<file path="config.mk">
export PLATFORM = ihp-sg13g2
export DESIGN_NAME = img_loader
export DESIGN_NICKNAME = d
export VERILOG_FILES = /design/src/rtl/img_loader.sv
export SDC_FILE = /design/constraint.sdc
export NUM_CORES = 1
export LEC_CHECK = 0
export BUFFER_PORTS_ARGS = -buffer_cell sg13g2_buf_2
export CAP_MARGIN = 20
export CORE_ASPECT_RATIO = 0.6
export CORE_MARGIN = 20
export CORE_UTILIZATION = 50
export CTS_CLUSTER_DIAMETER = 80
export DETAILED_ROUTE_END_ITERATION = 6
export PLACE_DENSITY = 0.8
export SETUP_SLACK_MARGIN = 0.1
export SLEW_MARGIN = 40
export SYNTH_ARGS = -nofsm -noshare
export SYNTH_HDL_FRONTEND = slang
export SYNTH_SLANG_ARGS = --single-unit
export TNS_END_PERCENT = 50
</file>
<file path="constraint.sdc">
create_clock -name clk -period 2.2 [get_ports clk]
set_input_delay 0.33 -clock clk [delete_from_list [all_inputs] [get_ports clk]]
set_output_delay 0.33 -clock clk [all_outputs]
set_load 0.1 [all_outputs]
</file>
<file path="src/rtl/img_loader.sv">
// img_loader: packs a stream of UART bytes into 24-bit words, MSB first, and
// writes one word per three accepted bytes into an image RAM until the frame
// (2**RAM_ADDR_BITS words) is full.
//
// Optional feature macro: IMG_LOADER_CHECKSUM_EN
//   When defined, every accepted frame byte is XOR-folded into a checksum.
//   After the last word the loader waits in CHECK for one more byte and
//   compares it against the checksum. The chk_err output holds the result.
//
// state | meaning
// ------+---------------------------------------------------------------
// IDLE  | waiting for start; rx bytes ignored
// LOAD  | accepting bytes, writing one word per three bytes
// CHECK | frame written, waiting for the checksum byte (macro builds only)
// DONE  | frame complete; rx bytes ignored, start reloads from address 0
module img_loader #(
  parameter int RAM_WIDTH     = 24,
  parameter int RAM_ADDR_BITS = 10
) (
  input  logic                     clk,
  input  logic                     rst_n,
  input  logic                     start,
  input  logic                     abort,
  input  logic [7:0]               rx_data,
  input  logic                     rx_valid,
  output logic                     mem_we,
  output logic [RAM_ADDR_BITS-1:0] mem_addr,
  output logic [RAM_WIDTH-1:0]     mem_di,
  output logic                     busy,
  output logic                     done
`ifdef IMG_LOADER_CHECKSUM_EN
  ,
  output logic                     chk_err
`endif
);

`ifdef IMG_LOADER_CHECKSUM_EN
  typedef enum logic [1:0] {S_IDLE, S_LOAD, S_CHECK, S_DONE} state_t;
`else
  typedef enum logic [1:0] {S_IDLE, S_LOAD, S_DONE} state_t;
`endif

  localparam logic [RAM_ADDR_BITS-1:0] LAST_ADDR = '1;

  state_t                   state;
  logic [1:0]               byte_cnt;
  logic [7:0]               byte0;
  logic [7:0]               byte1;
  logic [RAM_ADDR_BITS-1:0] word_addr;
`ifdef IMG_LOADER_CHECKSUM_EN
  logic [7:0]               checksum;
`endif

  // Loader FSM: byte packing, word writes and all registered outputs.
  // mem_addr/mem_di only change on a write, so they stay stable while
  // mem_we is low; word_addr is the internal next-write pointer.
  always_ff @(posedge clk or negedge rst_n) begin
    if (!rst_n) begin
      state     <= S_IDLE;
      byte_cnt  <= 2'd0;
      byte0     <= 8'd0;
      byte1     <= 8'd0;
      word_addr <= '0;
      mem_we    <= 1'b0;
      mem_addr  <= '0;
      mem_di    <= '0;
      busy      <= 1'b0;
      done      <= 1'b0;
`ifdef IMG_LOADER_CHECKSUM_EN
      checksum  <= 8'd0;
      chk_err   <= 1'b0;
`endif
    end else begin
      mem_we <= 1'b0;
      case (state)
        S_IDLE, S_DONE: begin
          if (start) begin
            state     <= S_LOAD;
            busy      <= 1'b1;
            done      <= 1'b0;
            byte_cnt  <= 2'd0;
            word_addr <= '0;
`ifdef IMG_LOADER_CHECKSUM_EN
            checksum  <= 8'd0;
            chk_err   <= 1'b0;
`endif
          end
        end
        S_LOAD: begin
          if (abort) begin
            state    <= S_IDLE;
            busy     <= 1'b0;
            byte_cnt <= 2'd0;
          end else if (rx_valid) begin
`ifdef IMG_LOADER_CHECKSUM_EN
            checksum <= checksum ^ rx_data;
`endif
            case (byte_cnt)
              2'd0: begin
                byte0    <= rx_data;
                byte_cnt <= 2'd1;
              end
              2'd1: begin
                byte1    <= rx_data;
                byte_cnt <= 2'd2;
              end
              default: begin
                mem_we   <= 1'b1;
                mem_addr <= word_addr;
                mem_di   <= {byte0, byte1, rx_data};
                byte_cnt <= 2'd0;
                if (word_addr == LAST_ADDR) begin
                  // last word: leave LOAD without wrapping the address
`ifdef IMG_LOADER_CHECKSUM_EN
                  state <= S_CHECK;
`else
                  state <= S_DONE;
                  busy  <= 1'b0;
                  done  <= 1'b1;
`endif
                end else begin
                  word_addr <= word_addr + 1'b1;
                end
              end
            endcase
          end
        end
`ifdef IMG_LOADER_CHECKSUM_EN
        S_CHECK: begin
          if (abort) begin
            state <= S_IDLE;
            busy  <= 1'b0;
          end else if (rx_valid) begin
            chk_err <= (rx_data != checksum);
            state   <= S_DONE;
            busy    <= 1'b0;
            done    <= 1'b1;
          end
        end
`endif
        default: begin
          state <= S_IDLE;
          busy  <= 1'b0;
          done  <= 1'b0;
        end
      endcase
    end
  end

endmodule

</file>
==> results of run 1 <==
-- Yosys cell counts, drive strengths merged (2+ instances only) --
library cell,n
a21o,2
a22oi,6
nand3,5
mux2,46
a21oi,9
and2,6
inv,8
o21ai,16
nor2,7
nand4,3
nor2b,4
buf,9
nand2,11
dfrbpq,66
nand2b,3
nor4,3
-- metrics by stage --
| stage | cells | util | setup WS, ps | power [mW] |
|---|---|---|---|---|
| after floorplan | 209 | - | 773 | 2.82 |
| after global placement | 267 | 0.589 | 735 | 3.01 |
| after detailed placement | 267 | 0.589 | 663 | 3.03 |
| after CTS | 298 | 0.640 | 829 | 3.94 |
| after global routing | 298 | 0.640 | 711 | 4.05 |
| final | 298 | 0.640 | 818 | 3.91 |
-- cell families after synthesis --
kind of cell | after synthesis | share of synthesized area
simple gates | 47 | 0.0864
flops | 66 | 0.649
buf+inv | 17 | 0.0321
mux | 46 | 0.168
compound gates | 33 | 0.0637
-- power by group --
part	internal [mW]	total, mW	switching (mW)
logic	0.224	0.823	0.599
registers	2.06	2.17	0.118
clock network	0.567	0.914	0.347
total	2.85	3.91	1.06
-- worst max-delay path, stage by stage (launching register included) --
cell and delay, ps:
sg13g2_dfrbpq_1 220, sg13g2_nand2_1 140, sg13g2_or3_1 270, sg13g2_inv_2 70, sg13g2_buf_1 200, sg13g2_a21o_1 270
sg13g2_a21oi_1 90
-- layout make-up --
class	count	area (um^2)	area share
multi-input combinational	126	1590	0.268
timing repair buffer	67	577	0.0976
inverter	8	45.4	0.00768
sequential	66	3230	0.547
clock buffer	17	392	0.0663
clock inverter	14	76.2	0.0129
-- state kept, by name, indices dropped and copies added (netlist names) --
signal     count
done           1
mem_addr      10
mem_we         1
mem_di        24
byte_cnt       2
byte1          8
word_addr     10
state          2
byte0          8
-- final timing paths --
kind                                          from                       end  cells past startpoint
setup / recovery           byte_cnt[1]$_DFFE_PN0P_  word_addr[3]$_DFFE_PN0P_                      6
hold / removal                          rx_data[6]      byte0[6]$_DFFE_PN0P_                      2
setup reg to reg           byte_cnt[1]$_DFFE_PN0P_  word_addr[3]$_DFFE_PN0P_                      6
hold reg to reg            mem_addr[5]$_DFFE_PN0P_   mem_addr[5]$_DFFE_PN0P_                      2
max in group asynchronous                    rst_n     mem_di[7]$_DFFE_PN0P_                      4
min in group asynchronous                    rst_n      byte0[3]$_DFFE_PN0P_                      2
-- metal layers --
metal   wire length (um)  vias to the layer above
Metal3              4520                       12
Metal4                54                        0
Metal2              3880                      829
Metal1                 -                      959
Metal5                 0                        -
==> results by stage, run 1 <==
Timing:
- The max-fanout violation count is 1.
- Setup violations remaining at the end of the flow were counted as 0.
- Counting I/O delays and the setup requirement, the final critical path takes roughly 1400 ps.
- Derived from the worst setup path, the maximum achievable clock frequency is between 700 and 800 MHz.
- The final clock period utilization by the worst path is 0.628.
- The clock arrives with 2.31 ps of skew.
- The final hold violation count is 0.
- The max-slew headroom at the worst pin is 0.852.
- The transition at the pin with the smallest max-transition slack is approximately 370 ps.
- Setup repair after global routing left no endpoint under its margin.
- In the final timing run, aggregate negative setup slack is 0 ps.
- Across all hold checks on the routed design, the worst slack comes to approximately 200 ps.
- The number of pins with negative max-slew slack in the final report is 0.

Setup path:
- The category of the most critical setup path is reg -> reg.
- The largest fanout on the critical path is 8.
- The register-to-register path setup slack is a little over 800 ps.
- The data arrival time at the worst-slack endpoint is approximately 1600 ps.
- The worst path required time is roughly 2400 ps.
- The type of origin of the critical path is a flop.
- STA classifies the critical path endpoint as a flop.

Pwr:
- The worst-case IR drop observed on VDD is roughly 3.9 mV.
- Dividing total power by cell area gives a power density of approximately 660 nW/um^2.
- The reported leakage power is ~250 nW.

Place:
- In this run the cell area measured after placement is ~5400 um^2.
- The placed wire-length estimate after detailed placement is 6.44 mm.
- During placement, the flow inserted port buffers numbering 49.
- The routability congestion estimate from global placement is about 0.51.

Synthesis:
- The synthesis warning total is 1.
- The flip-flop cell with the highest count after synthesis is sg13g2_dfrbpq_1.
- The share of synthesized area in the top cell type comes to 0.649.
- The synthesized instance count is ~210.
- Synthesis instantiated 27 different standard cells from the library.
- The biggest area contributor in the post-synthesis netlist is sg13g2_dfrbpq_1.
- The post-synthesis average cell area is roughly 24 um^2.
- The synthesized design contains 66 register bits.
- Of the synthesized area, sequential elements account for 0.649.
- The number of nets produced by synthesis is approximately 220.
- Summing every instance area after synthesis gives 4980 um^2.
- Sorting the synthesized cells by area gives the leading types as sg13g2_dfrbpq_1 65%, sg13g2_mux2_1 16%, sg13g2_o21ai_1 2.9%.

Detailed routing:
- The first-pass detailed-route iteration total is 4.
- The count of antenna-violating nets left after detailed routing is 0.
- Using the TritonRoute via totals, the vias-per-cell ratio works out to roughly 6.
- In the routed design, unresolved DRC markers number 0.
- The routed design has around 8.5 mm of wire.
- Dividing the detail-routed wire length by the instance count gives 28.4 um.
- The via total after detailed routing is between 1500 and 2000.
- The DRC violation total after the first TritonRoute iteration is between 80 and 90.

Floorplan:
- Tap insertion was completed with 0 tapcells.
- The overall die width is 169 um.
- The standard cell core area is 9240 um^2.
- The initial core utilization is 0.539.
- During I/O placement, the number of pins put on the boundary was 50.
- The area enclosed by the die boundary is between 15000 and 20000 um^2.
- The floorplan has 19 rows.
- The vertical die dimension is approximately 120 um.

Global route:
- The number of antenna violations at the first check in global routing is 0.
- The number of global-route vias before repair is 2012.
- The Metal2 global-route usage is 0.130.
- The peak-usage layer in the global routing report is Metal2.
- In the global route stage, Metal3 resource usage came out at 0.117.
- Summed over all layers, the global routing overflow is 0.
- The first-pass GRT wire length is 13.3 mm.
- For this run, the total global-route usage over all layers was measured as 0.0614.
- Entering global routing, the biggest net connects 17 pins.
- The Metal4 global-route usage is 0.

Layout:
- The diode insertion count for antenna repair is 0.
- The most common cell after layout, fill and taps aside is sg13g2_dfrbpq_1.
- Leaving out fill and tap cells, the most frequent cells in the layout are 66 x sg13g2_dfrbpq_1, 50 x sg13g2_buf_2, 44 x sg13g2_mux2_1.
- The fill cell total of the finished layout is 437.
- In the final layout, the share of cells above drive strength 1 is 0.242.
- Once layout is done, the placed cells without fillers occupy ~6000 um^2.
- Compared with the post-synthesis result, the final layout area differs by 18.7%.
- The number of nets in the finished design is 299.

Status:
- The run finished, with violations left.
- The final reports fail on fanout limit.

Clock network:
- The clock latency at the later pin of the worst-skew pair is between 300 and 400 ps.
- TritonCTS created 17 clock buffers.
- Gates resized during post-CTS repair numbered 0.
- The total number of clock tree sinks is 66.
- Clock-pin slew was measured on the worst setup and hold paths at 30 ps.
- CTS built an H-tree with a depth of 4.
- In this run the clock root is driven by a sg13g2_buf_4.
- The clock passes through at most 2 buffers.
- TritonCTS built the clock tree.
- After clock tree synthesis, the flow added hold-fix buffers numbering 0.
- The number of setup buffers added after CTS is 0.

Flow run:
- The tool flagged a number of max-cap violations equal to 0.

Min path:
- The type of the tightest min-delay check is in -> reg.
No activity file was read; power rests on OpenSTA's default activity.
==> run 2, diff against run 1 <==
--- a/config.mk
+++ b/config.mk
@@ -5,6 +5,7 @@
 export SDC_FILE = /design/constraint.sdc
 export NUM_CORES = 1
 export LEC_CHECK = 0
+export ABC_AREA = 1
 export BUFFER_PORTS_ARGS = -buffer_cell sg13g2_buf_2
 export CAP_MARGIN = 20
 export CORE_ASPECT_RATIO = 0.6
@@ -12,7 +13,7 @@
 export CORE_UTILIZATION = 50
 export CTS_CLUSTER_DIAMETER = 80
 export DETAILED_ROUTE_END_ITERATION = 6
-export PLACE_DENSITY = 0.8
+export PLACE_DENSITY = 0.79
 export SETUP_SLACK_MARGIN = 0.1
 export SLEW_MARGIN = 40
 export SYNTH_ARGS = -nofsm -noshare
==> constraint.sdc (replaced) <==
create_clock -name clk -period 1.3 [get_ports clk]
set_input_delay 0.195 -clock clk [delete_from_list [all_inputs] [get_ports clk]]
set_output_delay 0.195 -clock clk [all_outputs]
set_load 0.1 [all_outputs]
==> run 2 against run 1 <==
Against the previous run:
- critical path type unchanged
- worst hold slack lost 130 ps
- combinational power up 99%
- core utilization up 5.2 points
- die area increased by 1.2%
- global-route usage is 0.55 points higher
- the run still ends with fanout limit unresolved
- fmax grew 14%
==> results by stage, run 2 <==
Status:
- The run finished, with violations left.
- The final reports fail on fanout limit.

Layout:
- The top register by number of flip-flops is mem_di.
- The layout has 433 filler cells.
- The flip-flop count of the largest register after layout is 24.
- The largest registers in the layout are mem_di x24, mem_addr x10, word_addr x10.
- The number of nets in the finished design is about 400.
- The layout-stage area growth over the synthesis result is 27.1%.
- The library cells used most frequently in the layout, excluding fill and tap cells, are 61 x sg13g2_dfrbpq_1, 58 x sg13g2_buf_2, 42 x sg13g2_nand2_1.
- The finished cells cover ~6400 um^2.
- The final instance count without filler cells is between 300 and 400.
- Once layout is complete, the utilization of the core stands at 0.692.
- The library cell used most frequently in the layout, excluding fill and tap cells, is sg13g2_dfrbpq_1.
- The fraction of final layout cells with drive strength greater than 1 is 0.272.
- 0 antenna diodes ended up in the layout.

Timing:
- For the pin with the worst max-slew slack, the measured transition is around 240 ps.
- In the final timing run, aggregate negative setup slack is 0 ps.
- The max-fanout violation count is 1.
- The tightest hold path in the finished design has a slack of about 74 ps.
- The final hold violation count came to 0.
- The final critical path time including I/O delays and setup is 1210 ps.
- Setup violations remaining at the end of the flow were counted as 0.
- Across all setup checks in the final design, the least slack found is roughly 90 ps.
- Measured against its own limit, the worst slew margin works out to 0.905.
- Setup repair after global routing could not meet its margin everywhere.
- The final setup skew is 5.14 ps.
- The number of pins with negative max-slew slack in the final report came to 0.
- For this run, the top clock speed supported by timing is a little over 800 MHz.
- The final clock period utilization by the worst path is 0.932.

Setup path:
- The worst setup path is of the reg -> reg kind.
- The largest fanout on the critical path is 3.
- The data arrival time at the worst-slack endpoint is about 1400 ps.
- The worst path required time is 1500 ps.
- The number of cells on the worst reg-to-reg path is 9.
- The worst setup path is launched from a flop.
- STA classifies the critical path endpoint as a flop.

Floorplan:
- The floorplan step set the die height to 118 um.
- The initial core utilization is 0.544.
- The floorplan step set the die width to roughly 170 um.
- The I/O pin count is 50.
- The standard cell core area is a little over 9000 um^2.
- After floorplanning, the core was divided into 19 placement rows.
- Tap insertion was completed with 0 tapcells.
- The area enclosed by the die boundary is between 20000 and 25000 um^2.

Detailed routing:
- Using the TritonRoute via totals, the vias-per-cell ratio works out to 5.81.
- For this run, design rule violations remaining after detail routing come to 0.
- The count of antenna-violating nets left after detailed routing is 0.
- After detailed routing, the total wire length is 9.77 mm.
- For this block, the initial DRC count from the detailed router was approximately 140.
- Summing over every cut layer, the via total after detailed routing is around 2300.
- The first-pass detailed-route iteration total is 4.
- The routed length per instance is 24.8 um.

Synthesis:
- The total standard cell area after synthesis is about 5100 um^2.
- The cell with the most instances after synthesis is sg13g2_dfrbpq_1.
- The synthesized instance count is roughly 270.
- A synthesized cell averages about 19 um^2.
- Among all flip-flop cells after synthesis, the most frequent one is sg13g2_dfrbpq_1.
- The area share of the leading cell type in the synthesized netlist is 0.638.
- The netlist uses 22 different library cells.
- Sorting the synthesized cells by how often they occur yields 66 x sg13g2_dfrbpq_1, 43 x sg13g2_nand2_1, 29 x sg13g2_nor2_1.
- After synthesis, the cell types taking the most area are sg13g2_dfrbpq_1 64%, sg13g2_mux2_1 6.8%, sg13g2_nand2_1 6.2%.
- The synthesis warning total is 1.
- The fraction of the yosys area taken by sequential cells is 0.638.
- The number of nets produced by synthesis is 282.
- The largest total area in the synthesized netlist belongs to sg13g2_dfrbpq_1.
- After synthesis the netlist holds a flip-flop and latch count of 66.

Flow run:
- The max-capacitance violation count is 0.

Clock network:
- Counting the buffers created by CTS gives 17.
- The cell at the root of the clock tree is sg13g2_buf_4.
- The number of H-tree levels is 4.
- The CTS tree is done.
- The tree built by TritonCTS fans out to 66 sinks.
- Clock-pin slew was measured on the worst setup and hold paths at ~30 ps.
- The number of buffers added to fix hold violations after cts is 0.
- The clock latency at the later pin of the worst-skew pair is 330 ps.
- The largest buffer count on any clock path is 2.

Global route:
- The global route total overflow is 0.
- Entering global routing, the biggest net connects 17 pins.
- The number of antenna violations at the first check in global routing was 0.
- The number of global-route vias before repair is approximately 2300.
- For this run, the total global-route usage over all layers was measured as 0.0669.
- The first global-routing pass estimated roughly 15 mm of wire.

Pwr:
- Overall power consumption after layout is estimated at 6.73 mW.
- The reported leakage power is roughly 220 nW.
- In this run the power density over the cells is 1040 nW/um^2.
- Across the VDD grid, the largest voltage drop is approximately 11 mV.

Place:
- The number of instances in the placed design is about 340.
- Buffers placed on the I/O ports in this run total 49.
- The routability congestion estimate from global placement is ~0.51.
- Before CTS, the worst setup slack after placement is -41.9 ps.
- The placed wire-length estimate after detailed placement is approximately 6.9 mm.
- Once placement finished, the instance area stood at approximately 5700 um^2.

Min path:
- The worst hold path passes through 3 cells.
- In this run the worst hold path is classified as in -> reg.
-- run 2: changes by cell type in the layout (fill, tap and decap cells not counted), sizes merged, moves of 4 or more --
cell	change
buf	+39
nor2	+23
nand3	+9
a22oi	-5
nand2	+35
nor3	+10
a21oi	+11
mux2	-27
inv	+19
and2	-6
nor2b	-4
-- run 2: report_power, final --
| group | internal, mW | total [mW] | switching (mW) |
|---|---|---|---|
| registers | 3.37 | 3.53 | 0.159 |
| logic | 0.407 | 1.64 | 1.23 |
| clock network | 0.959 | 1.56 | 0.598 |
-- run 2: per-layer routing --
metal / share of wire / track usage / vias to the layer above / wire length (um)
Metal5: 0 / 0 / - / 0
Metal4: 0.034 / 0.000229 / 0 / 328
Metal3: 0.49 / 0.120 / 66 / 4780
Metal2: 0.48 / 0.150 / 1047 / 4660
Metal1: - / - / 1175 / -
-- run 2: repair_timing --
action                                  in CTS  in global routing
setup buffers                                8                 16
resized for setup                           11                 19
cloned                                       0                  0
endpoints found under the setup margin      32                 44
pin swaps                                    8                 18
-- run 2: worst max-delay path: stages, from the launching register on --
cell and delay [ps]:
sg13g2_dfrbpq_2 210, sg13g2_inv_4 30, sg13g2_nor3_2 120, sg13g2_nand4_1 100, sg13g2_buf_2 110, sg13g2_buf_1 60, sg13g2_buf_2 70, sg13g2_nor4_2 170
sg13g2_a21oi_1 100, sg13g2_a21oi_1 90
-- run 2: cells by family after synthesis --
kind of cell           count (synthesis)  share of synthesized area
AO/OA/AOI/OAI                         40                     0.0720
multiplexers                          19                     0.0681
flip-flops                            66                      0.638
buffers and inverters                 39                     0.0534
AND/OR/NAND/NOR                      105                      0.168
-- run 2: area by class of cell --
cell class,instances,area [um^2],share of cell area
timing repair buffer,106,943,0.147
inverter,27,167,0.0259
sequential,66,3240,0.504
clock inverter,14,76.2,0.0118
multi-input combinational,164,1620,0.251
clock buffer,17,392,0.0609
-- run 2: path summary, 6_finish.rpt --
path / startpoint / to / slack [ps]
setup / recovery: word_addr[2]$_DFFE_PN0P_ / done$_DFFE_PN0P_ / 90
setup reg to reg: word_addr[2]$_DFFE_PN0P_ / done$_DFFE_PN0P_ / 90
hold / removal: rx_data[2] / mem_di[2]$_DFFE_PN0P_ / 70
min in group asynchronous: rst_n / byte_cnt[1]$_DFFE_PN0P_ / 100
hold reg to reg: byte1[1]$_DFFE_PN0P_ / byte1[1]$_DFFE_PN0P_ / 300
max in group asynchronous: rst_n / mem_di[1]$_DFFE_PN0P_ / 820
